==> src/rtl/fib_seq_pkg.sv <==
// Shared types and seed constants for the Fibonacci/Lucas term generator.
package fib_seq_pkg;

  typedef enum logic [1:0] {
    IDLE = 2'd0,
    RUN  = 2'd1,
    DONE = 2'd2
  } fib_state_t;

  localparam int unsigned FIB_SEED0 = 0;
  localparam int unsigned FIB_SEED1 = 1;
  localparam int unsigned LUC_SEED0 = 2;
  localparam int unsigned LUC_SEED1 = 1;

endpackage

==> src/rtl/fib_seq_step.sv <==
// One recurrence step: next term = prev + curr, with a sticky overflow flag.
module fib_seq_step #(
  parameter int unsigned WIDTH = 16
) (
  input  logic [WIDTH-1:0] prev,
  input  logic [WIDTH-1:0] curr,
  input  logic             prev_ovf,
  input  logic             curr_ovf,
  output logic [WIDTH-1:0] next_curr,
  output logic             next_curr_ovf
);

  logic [WIDTH:0] sum;

  always_comb begin
    sum           = {1'b0, prev} + {1'b0, curr};
    next_curr     = sum[WIDTH-1:0];
    // any overflowed operand makes the true sum overflow as well
    next_curr_ovf = sum[WIDTH] | prev_ovf | curr_ovf;
  end

endmodule

==> src/rtl/fib_seq_gen.sv <==
// n-th Fibonacci/Lucas term engine with start/ready handshake and overflow flag.
// Optional per-term stream output (term_valid/term) enabled by FIB_SEQ_STREAM_EN.
module fib_seq_gen
  import fib_seq_pkg::*;
#(
  parameter int unsigned WIDTH = 16,
  parameter int unsigned NW    = 6
) (
  input  logic             clock,
  input  logic             reset,
  input  logic             start,
  input  logic [NW-1:0]    n,
  input  logic             lucas,
  output logic             busy,
  output logic             ready,
  output logic [WIDTH-1:0] value,
  output logic             overflow
`ifdef FIB_SEQ_STREAM_EN
  ,
  output logic             term_valid,
  output logic [WIDTH-1:0] term
`endif
);

  fib_state_t       state, state_d;
  logic [WIDTH-1:0] prev, prev_d, curr, curr_d;
  logic             prev_ovf, prev_ovf_d, curr_ovf, curr_ovf_d;
  logic [NW-1:0]    cnt, cnt_d, n_q, n_d;
  logic [WIDTH-1:0] value_d;
  logic             overflow_d, ready_d, busy_d;

  logic [WIDTH-1:0] step_curr;
  logic             step_ovf;

  fib_seq_step #(.WIDTH(WIDTH)) u_step (
    .prev          (prev),
    .curr          (curr),
    .prev_ovf      (prev_ovf),
    .curr_ovf      (curr_ovf),
    .next_curr     (step_curr),
    .next_curr_ovf (step_ovf)
  );

  // State and datapath registers
  always_ff @(posedge clock or negedge reset) begin
    if (!reset) begin
      state    <= IDLE;
      prev     <= '0;
      curr     <= '0;
      prev_ovf <= 1'b0;
      curr_ovf <= 1'b0;
      cnt      <= '0;
      n_q      <= '0;
      value    <= '0;
      overflow <= 1'b0;
      ready    <= 1'b0;
      busy     <= 1'b0;
    end else begin
      state    <= state_d;
      prev     <= prev_d;
      curr     <= curr_d;
      prev_ovf <= prev_ovf_d;
      curr_ovf <= curr_ovf_d;
      cnt      <= cnt_d;
      n_q      <= n_d;
      value    <= value_d;
      overflow <= overflow_d;
      ready    <= ready_d;
      busy     <= busy_d;
    end
  end

  // Next-state and next-register logic
  always_comb begin
    state_d    = state;
    prev_d     = prev;
    curr_d     = curr;
    prev_ovf_d = prev_ovf;
    curr_ovf_d = curr_ovf;
    cnt_d      = cnt;
    n_d        = n_q;
    value_d    = value;
    overflow_d = overflow;
    ready_d    = ready;
    busy_d     = busy;

    unique case (state)
      IDLE, DONE: begin
        if (start) begin
          n_d        = n;
          cnt_d      = '0;
          prev_d     = lucas ? WIDTH'(LUC_SEED0) : WIDTH'(FIB_SEED0);
          curr_d     = lucas ? WIDTH'(LUC_SEED1) : WIDTH'(FIB_SEED1);
          prev_ovf_d = 1'b0;
          curr_ovf_d = 1'b0;
          ready_d    = 1'b0;
          busy_d     = 1'b1;
          state_d    = RUN;
        end
      end
      RUN: begin
        if (cnt != n_q) begin
          prev_d     = curr;
          curr_d     = step_curr;
          prev_ovf_d = curr_ovf;
          curr_ovf_d = step_ovf;
          cnt_d      = cnt + NW'(1);
        end else begin
          // result is prev; curr is a look-ahead term and is discarded
          value_d    = prev;
          overflow_d = prev_ovf;
          ready_d    = 1'b1;
          busy_d     = 1'b0;
          state_d    = DONE;
        end
      end
      default: state_d = IDLE;
    endcase
  end

`ifdef FIB_SEQ_STREAM_EN
  // busy is high exactly in RUN, where prev walks terms 0..n
  assign term_valid = busy;
  assign term       = prev;
`else
  // stream ports absent; core behaviour unchanged
`endif

endmodule

==> config.mk <==
export PLATFORM = asap7
export DESIGN_NAME = fib_seq_gen
export DESIGN_NICKNAME = d
export VERILOG_FILES = /design/src/rtl/fib_seq_pkg.sv /design/src/rtl/fib_seq_step.sv /design/src/rtl/fib_seq_gen.sv
export SDC_FILE = /design/constraint.sdc
export NUM_CORES = 1
export LEC_CHECK = 0
export ABC_AREA = 1
export BUFFER_PORTS_ARGS = -buffer_cell BUFx2_ASAP7_75t_R
export CELL_PAD_IN_SITES_DETAIL_PLACEMENT = 1
export CELL_PAD_IN_SITES_GLOBAL_PLACEMENT = 2
export CORE_ASPECT_RATIO = 1.1
export CORE_MARGIN = 1
export CORE_UTILIZATION = 42
export CORNER = TC
export DETAILED_ROUTE_END_ITERATION = 8
export PLACE_DENSITY = 0.89
export SYNTH_ARGS = -nofsm -noshare
export SYNTH_HDL_FRONTEND = slang
export SYNTH_SLANG_ARGS = --single-unit
==> constraint.sdc <==
# times in ps, capacitances in fF
create_clock -name clock -period 320 [get_ports clock]
set_clock_uncertainty 20 [all_clocks]
set_input_delay 64 -clock clock [delete_from_list [all_inputs] [get_ports clock]]
set_output_delay 64 -clock clock [all_outputs]
set_load 2 [all_outputs]
==> impl_metrics.py, run 1 <==
metrics = {
    "placement": {
        "gp_congestion": 0.5474,
        "placed_cell_area_um2": 70.00,
        "hpwl_um": 901,
        "dp_slack_ps": 16.21,
        "dp.cells": 645,
        "port-buffer-count": 28,
    },
    "die": {
        "fp.dieH_um": 14.66,
        "die_area_um2": 198.1,
        "rows": 46,
        "initial_core_util_pct": 43.06,
        "core_area_um2": 142.2,
        "io_pins": 29,
        "die_x_um": 13.51,
    },
    "timing": {
        "whs_ps": -9.672,
        "min_period_over_period_pct": 95.79,
        "rsz0062_at_grt": "false",
        "timing.fmax_mhz": 3262,
        "setup_viol": 0,
        "tns_ps": 0,
        "drv_slew": 0,
        "fin_crit_ps": 306.5,
        "worst-slew-pin-transition_ps": 154.3,
        "setup_ws_ps": 13.48,
        "hold_violations": 4,
        "timing.slew.headroom_pct": 51.77,
    },
    "synth": {
        "yosysTopAreaCell": "DFFASRHQNx1",
        "syn_avg_cell_area_um2": 0.1367,
        "ys_seq_area_share_pct": 41.49,
        "ys_seq_elements": 67,
        "yosys_warnings": 1,
        "synthTopCellsByArea": "DFFASRHQNx1 (41%), OAI21x1 (7.6%), NOR2x1 (7.6%), NAND2x1 (6.3%), INVx1 (5.5%)",
        "synth_area_um2": 61.22,
        "synthesis.instances": 448,
        "yosysTopAreaCellShare_pct": 41.49,
        "ys_types": 32,
    },
    "cells_and_area": {
        "drive_above_1_share_pct": 25.48,
        "finalNonFillerCells": 669,
        "antennaDiodeCount": 0,
        "final_common_cell": "INVx1",
        "fin_area_um2": 72.20,
        "nets": 583,
        "final_cell_mix": "INVx1 (77), DFFASRHQNx1 (67), TIEHIx1 (67)",
        "syn_to_final_growth_pct": 17.93,
    },
    "run_status": {
        "status": "finished with violations",
        "failed_checks": "negative hold slack",
    },
    "global_route": {
        "grt_pass1_wl_mm": 1.965,
        "grt_max_degree": 68,
        "grt_usage_pct": 7.949,
        "overflow": 0,
        "grt_pass1_vias": 4073,
    },
    "drt": {
        "antenna_left": 0,
        "via_count": 4029,
        "first_pass_iters": 4,
        "avgRoutedWirePerCell_um": 1.768,
        "totalWireLength_mm": 1.183,
        "drc": 0,
        "first_iter_violations": 82,
        "viasPerCell": 6.022,
    },
    "critical_path": {
        "timing.rr.start": "cnt[5]",
        "regToRegEndpoint": "cnt[2]",
        "crit_required_ps": 346,
        "cp_data_arrival_time_ps": 333,
        "end_kind": "register",
        "rrSetupSlack_ps": 13,
        "crit_path_start_kind": "register",
        "ff2ff_path_depth": 8,
        "critical_path_class": "reg2reg",
        "cp_max_fo": 14,
        "startpoint": "cnt[5]",
    },
    "cts": {
        "clkLatencyLatePin_ps": 66,
        "cts_tree": "done",
        "cts_buffers": 9,
        "clkTransAtPathRegs_ps": 23,
        "clock_sinks": 67,
        "cts_root_buffer": "BUFx4",
        "htree_levels": 3,
        "cts-resized-gates": 0,
        "cts_max_path_buffers": 2,
    },
    "run": {
        "cap_violations": 0,
    },
    "min_path": {
        "hold_path_class": "in2async",
    },
}
[state kept, by name (all words and copies together), names as in the netlist]
register / cells
ready: 1
cnt: 6
busy: 1
prev: 16
overflow: 1
prev_ovf: 1
curr_ovf: 1
value: 16
state: 2
n_q: 6
curr: 16
[critical path, stage by stage, from the launching register on]
cell and delay, ps:
DFFASRHQNx1 76, XOR2x1 34, NOR2x1 13, AND3x1 31, AOI21x1 24, NOR2x2 24
INVx4 25, AND2x2 29, NOR2x1 11
[how the worst max path moves through the flow]
stage	cells past startpoint	slack, ps	to
global route	9	2	curr[10]
CTS	8	13	cnt[2]
floorplan	8	13	curr[8]
finish	8	13	cnt[2]
detailed placement	8	16	cnt[2]
global placement	8	22	prev[0]
[metal layers]
layer  wire length (µm)  share of wire (%)  up-vias  global-route usage (%)
M7                    0                  0        -                       0
M4                   58                4.9       28                   2.257
M3                  625                 53      102                   17.09
M5                   35                3.0        0                   2.773
M1                    -                  -     1590                       -
M2                  463                 39     2309                   16.55
M6                    0                  0        0                       0
[synth_stat cells]
| cell | number |
|---|---|
| BUFx6f | 1 |
| AND3x1 | 4 |
| OR4x1 | 1 |
| OAI22x1 | 11 |
| AND2x2 | 18 |
| NAND3x1 | 1 |
| OA21x2 | 8 |
| BUFx2 | 12 |
| XOR2x2 | 10 |
| AOI21x1 | 24 |
| XNOR2x1 | 1 |
| AO22x2 | 13 |
| XNOR2x2 | 13 |
| AOI211x1 | 1 |
| INVx4 | 1 |
| NOR2x2 | 1 |
| TIEHIx1 | 1 |
| NOR2x1 | 53 |
| AOI22x1 | 1 |
| BUFx3 | 3 |
| INVx2 | 2 |
| NAND2x1 | 44 |
| INVx1 | 77 |
| XOR2x1 | 2 |
| OR3x1 | 5 |
| AO21x1 | 28 |
| BUFx4f | 1 |
| OAI21x1 | 40 |
| FAx1 | 1 |
| BUFx12f | 1 |
| NOR3x1 | 2 |
| DFFASRHQNx1 | 67 |
[logic make-up (layout without fill, tap and decap cells)]
| family | after synthesis | in the layout | synth area share [%] |
|---|---|---|---|
| adders and majority gates | 1 | 1 | 0.3334 |
| DFF | 67 | 67 | 41.49 |
| other | 1 | 67 | 0.07145 |
| xor gates and xnor gates | 26 | 26 | 6.883 |
| and+or+nand+nor | 129 | 129 | 18.91 |
| buffers and inverters | 98 | 161 | 8.550 |
| AOI/OAI and AO/OA | 126 | 126 | 23.77 |
[layout make-up]
class                           count  area (µm²)
Clock buffer                       11       1.166
Clock inverter                      5      0.4520
Fill cell                        1003       69.98
Inverter                           80       3.572
Multi-Input combinational cell    282       30.55
Sequential cell                    67       25.40
Tap cell                           92       2.683
Tie cell                           67       2.931
Timing Repair Buffer               65       5.453
[per-stage QoR]
step	util, %	hold WS, ps
after global routing	50.78	1.465
final	50.78	-9.672
after detailed placement	49.23	37.59
after CTS	50.73	0.2538
after global placement	49.23	36.58
after floorplan	-	22.84
[repair_timing]
item                                   4_1_cts  5_1_grt
endpoints found under the hold margin        7        1
setup buffers                                0        0
hold buffers                                 7        1
Power of run 1 is not shown: default switching activity piles up to over one toggle a cycle in this logic, so the estimate is an artifact.
==> inputs of run 2 (changes only) <==
==> constraint.sdc (replaced) <==
# times in ps, capacitances in fF
create_clock -name clock -period 320 [get_ports clock]
set_clock_uncertainty 20 [all_clocks]
set_input_delay 32 -clock clock [delete_from_list [all_inputs] [get_ports clock]]
set_output_delay 32 -clock clock [all_outputs]
set_load 2 [all_outputs]
==> run 2 against run 1 <==
  * The flow now finishes without violations
  * Wire length increased by 0.93%
  * Worst hold slack gained 18 ps
  * Worst setup slack worse by 2.4 ps
  * Die area stayed put
  * Global-route usage grew 0.10 points
  * Via count rose by 0.60%
  * Critical path depth unchanged
  * Non-clock buffer count increased by 19
  * Core utilization is 1.1 points higher
  * Maximum frequency fell by 0.79%
==> impl_metrics.py, run 2 (synthesis gave the netlist of run 1 again) <==
metrics = {
    "die": {
        "rows": 46,
        "io_pins": 29,
        "die_x_um": 13.51,
        "initial_core_util_pct": 43.06,
        "die_area_um2": 198.1,
        "core_area_um2": 142.2,
        "fp.dieH_um": 14.66,
    },
    "cells_and_area": {
        "final_common_cell": "INVx1",
        "drive_above_1_share_pct": 28.02,
        "syn_to_final_growth_pct": 20.60,
        "nets": 602,
        "final_cell_mix": "INVx1 (76), DFFASRHQNx1 (67), TIEHIx1 (67)",
        "finalNonFillerCells": 688,
        "fin_area_um2": 73.83,
        "antennaDiodeCount": 0,
        "reg_top3": "curr x16, prev x16, value x16",
    },
    "drt": {
        "first_pass_iters": 3,
        "viasPerCell": 5.891,
        "totalWireLength_mm": 1.194,
        "first_iter_violations": 47,
        "avgRoutedWirePerCell_um": 1.735,
        "antenna_left": 0,
        "via_count": 4053,
        "drc": 0,
    },
    "cts": {
        "htree_levels": 3,
        "cts_root_buffer": "BUFx4",
        "cts_buffers": 9,
        "clock_sinks": 67,
        "cts_max_path_buffers": 2,
        "cts_tree": "done",
        "clkLatencyLatePin_ps": 63,
        "clkTransAtPathRegs_ps": 22,
    },
    "placement": {
        "port-buffer-count": 28,
        "dp_slack_ps": 13.29,
        "gp_congestion": 0.5498,
        "hpwl_um": 894.7,
        "dp.cells": 645,
        "placed_cell_area_um2": 70.00,
    },
    "critical_path": {
        "cp_max_fo": 18,
        "slowest_delay_ps": 74,
        "critical_path_class": "reg2reg",
        "cp_cell_sequence": "XOR2x1, NOR2x1, AND3x1, AOI21x1, NOR2x2, BUFx6f, NAND2x1, OA21x2",
        "cp_data_arrival_time_ps": 336,
        "ff2ff_path_depth": 8,
        "end_kind": "register",
        "crit_path_start_kind": "register",
        "crit_required_ps": 347,
        "slowest_stage": "DFFASRHQNx1",
    },
    "timing": {
        "hold_violations": 0,
        "drv_slew": 0,
        "setup_viol": 0,
        "timing.slew.headroom_pct": 59.18,
        "worst-slew-pin-transition_ps": 130.6,
        "min_period_over_period_pct": 96.55,
        "setup_ws_ps": 11.05,
        "timing.fmax_mhz": 3237,
        "fin_crit_ps": 309.0,
        "rsz0062_at_grt": "false",
        "tns_ps": 0,
    },
    "global_route": {
        "grt_pass1_vias": 4151,
        "grt_usage_pct": 8.052,
        "overflow": 0,
        "grt_max_degree": 40,
        "grt_pass1_wl_mm": 1.984,
    },
    "min_path": {
        "hold_depth": 5,
        "hold_path_class": "in2reg",
    },
    "run_status": {
        "status": "finished, final reports clean",
    },
    "run": {
        "cap_violations": 0,
    },
}
[run 2: cell types whose count changed in the layout (fill, tap and decap cells not counted), sizes merged]
| cell | previous run | this run |
|---|---|---|
| BUF | 76 | 98 |
| INV | 85 | 82 |
[run 2: layout make-up]
| cell class | instances | area, µm² |
|---|---|---|
| multi-input combinational | 282 | 30.55 |
| clock inverter | 2 | 0.1750 |
| tie | 67 | 2.931 |
| clock buffer | 14 | 1.677 |
| timing repair buffer | 84 | 6.838 |
| inverter | 80 | 3.587 |
| sequential | 67 | 25.40 |
| tap | 92 | 2.683 |
| fill | 1005 | 68.35 |
[run 2: worst max-delay path, delay by kind of cell, from the launching register on]
family	cells	cell delay [ps]
flip-flops	1	74
XOR/XNOR	1	29
buffers and inverters	1	34
AND/OR/NAND/NOR	4	77
AO/OA/AOI/OAI	2	54
[run 2: worst paths after layout]
path,from,slack (ps),to
max,cnt[5],11,curr[2]
min,start,9,state[1]
max reg2reg,cnt[5],11,curr[2]
min reg2reg,ready,36,ready
max in group asynchronous,reset,209,curr[7]
min in group asynchronous,reset,16,value[1]
[run 2: what timing repair did]
action / CTS / global route
setup endpoints to repair: 0 / 1
hold endpoints to repair: 36 / 1
setup buffers: 0 / 0
gates resized for setup: 0 / 1
hold buffers: 26 / 1
[run 2: layer usage]
layer / wire, µm / global-route usage, % / share of wire (%) / vias up
M1: - / - / - / 1627
M2: 463 / 17.10 / 39 / 2270
M3: 635 / 17.34 / 53 / 130
M4: 68 / 2.339 / 5.7 / 26
M5: 27 / 2.350 / 2.3 / 0
M6: 0 / 0 / 0 / 0
M7: 0 / 0 / 0 / -
[run 2: metrics by stage]
step           utilization [%]  hold slack, ps
3_5_place_dp             49.23           26.80
6_report                 51.93           8.693
4_1_cts                  51.87         0.02964
5_1_grt                  51.93           5.010
3_3_place_gp             49.23           25.85
2_1_floorplan                -          -9.163
Power of run 2 is left out for the same reason.
==> inputs of run 3 (changes only) <==
--- a/config.mk
+++ b/config.mk
@@ -13,6 +13,7 @@
 export CORE_MARGIN = 1
 export CORE_UTILIZATION = 42
 export CORNER = TC
+export CTS_BUF_LIST = BUFx16f_ASAP7_75t_R
 export DETAILED_ROUTE_END_ITERATION = 8
 export PLACE_DENSITY = 0.89
 export SYNTH_ARGS = -nofsm -noshare
==> constraint.sdc (replaced) <==
# times in ps, capacitances in fF
create_clock -name clock -period 320 [get_ports clock]
set_clock_uncertainty 20 [all_clocks]
set_input_delay 48 -clock clock [delete_from_list [all_inputs] [get_ports clock]]
set_output_delay 48 -clock clock [all_outputs]
set_load 2 [all_outputs]
==> run 3 against run 2 <==
  * Cell area decreased by 0.49%
  * Wire length decreased by 1.0%
  * Worst hold slack got worse by 7.4 ps
  * Via count decreased by 0.79%
  * Die area unchanged
  * Sequential cell count unchanged
  * First-iteration DRC count increased by 23%
  * Core utilization decreased by 0.26 points
  * Register-to-register slack about the same
  * Critical path depth unchanged
  * Maximum frequency decreased by 0.29%
==> impl_metrics.py, run 3 (synthesis gave the netlist of run 1 again) <==
metrics = {
    "run_status": {
        "status": "finished, final reports clean",
    },
    "global_route": {
        "grt_usage_pct": 7.999,
        "grt_max_degree": 40,
        "grtUsagem3_pct": 16.96,
        "grt.m4_usage_pct": 1.790,
        "grt-busiest-layer": "M2",
        "grtUsagem2_pct": 17.44,
        "overflow": 0,
        "grt_pass1_wl_mm": 1.983,
        "grt_pass1_vias": 4023,
    },
    "timing": {
        "rsz0062_at_grt": "false",
        "min_period_over_period_pct": 96.83,
        "fin_crit_ps": 309.8,
        "hold_violations": 0,
        "timing.fmax_mhz": 3227,
        "timing.slew.headroom_pct": 55.31,
        "worst-slew-pin-transition_ps": 143.0,
        "setup_viol": 0,
        "drv_slew": 0,
        "tns_ps": 0,
    },
    "critical_path": {
        "startpoint": "cnt[5]",
        "timing.rr.start": "cnt[5]",
        "crit_required_ps": 327,
        "regToRegEndpoint": "cnt[2]",
        "crit_path_start_kind": "register",
        "critical_path_class": "reg2reg",
        "cp_data_arrival_time_ps": 317,
        "crit_path_end": "cnt[2]",
        "rrSetupSlack_ps": 10,
        "end_kind": "register",
        "cp_max_fo": 14,
        "ff2ff_path_depth": 8,
    },
    "cells_and_area": {
        "nets": 576,
        "antennaDiodeCount": 0,
        "reg_top3": "curr x16, prev x16, value x16",
        "drive_above_1_share_pct": 24.39,
        "final_common_cell": "INVx1",
        "final_cell_mix": "INVx1 (78), DFFASRHQNx1 (67), TIEHIx1 (67)",
        "fillers": 993,
        "syn_to_final_growth_pct": 20.01,
    },
    "die": {
        "initial_core_util_pct": 43.06,
        "rows": 46,
        "fp.dieH_um": 14.66,
        "die_x_um": 13.51,
        "io_pins": 29,
        "core_area_um2": 142.2,
        "die_area_um2": 198.1,
    },
    "drt": {
        "drc": 0,
        "first_pass_iters": 3,
        "avgRoutedWirePerCell_um": 1.785,
        "via_count": 4021,
        "antenna_left": 0,
        "totalWireLength_mm": 1.182,
        "viasPerCell": 6.074,
        "first_iter_violations": 58,
    },
    "cts": {
        "clkTransAtPathRegs_ps": 11,
        "clock_sinks": 67,
        "cts_buffers": 9,
        "cts_root_buffer": "BUFx16f",
        "cts_tree": "done",
        "clkLatencyLatePin_ps": 48,
        "htree_levels": 3,
        "cts_max_path_buffers": 2,
    },
    "placement": {
        "gp_congestion": 0.5489,
        "port-buffer-count": 28,
        "hpwl_um": 896.7,
    },
    "min_path": {
        "hold_path_class": "in2reg",
    },
    "run": {
        "cap_violations": 0,
    },
}
[run 3: cell types whose count changed in the layout (fill, tap and decap cells not counted)]
cell	change
INVx2	+3
BUFx4	-9
BUFx6f	-1
BUFx2	-28
BUFx16f	+9
INVx1	+2
BUFx10	-2
[run 3: how the worst min path moves through the flow]
stage                        end   from  cells after the start  slack, ps
after floorplan             busy  reset                      0          7
after global placement     ready  ready                      1         36
after detailed placement   ready  ready                      1         38
after CTS                 n_q[1]   n[1]                      2        0.2
after global routing      n_q[0]   n[0]                      2        0.4
final                     n_q[0]   n[0]                      2          1
[run 3: stage by stage]
stage	std cells	hold WS [ps]	setup WS, ps	util (%)	instance area [µm²]
after floorplan	514	6.837	13.48	-	64.11
final	662	1.265	10.16	51.67	73.47
after CTS	662	0.2330	12.53	51.67	73.47
after global placement	645	36.46	22.35	49.27	70.06
after global routing	662	0.4448	2.250	51.67	73.47
after detailed placement	645	37.61	14.21	49.27	70.06
[run 3: repair_timing]
action,in CTS,in global routing
setup buffers,0,0
hold buffers,1,0
resized for setup,0,0
hold endpoints to repair,1,0
[run 3: final cells by class]
type / count / area, µm² / area share (%)
clock buffers: 9 / 2.887 / 3.929
clock inverters: 7 / 0.4520 / 0.6152
inverters: 80 / 3.572 / 4.862
multi-input cells: 282 / 30.55 / 41.58
flip-flops and latches: 67 / 25.40 / 34.57
well taps: 92 / 2.683 / 3.652
tie cells: 67 / 2.931 / 3.989
repair buffers: 58 / 5.001 / 6.807
[run 3: critical path: stages (launching register included)]
cell         delay (ps)
DFFASRHQNx1          72
XOR2x1               35
NOR2x1               14
AND3x1               32
AOI21x1              24
NOR2x2               24
INVx4                25
AND2x2               29
NOR2x1               11
[run 3: routing by layer]
layer	vias up	wire length, µm
M6	0	0
M3	109	623
M5	0	32
M7	-	0
M4	29	56
M2	2307	469
M1	1576	-
Power of run 3 is left out for the same reason.
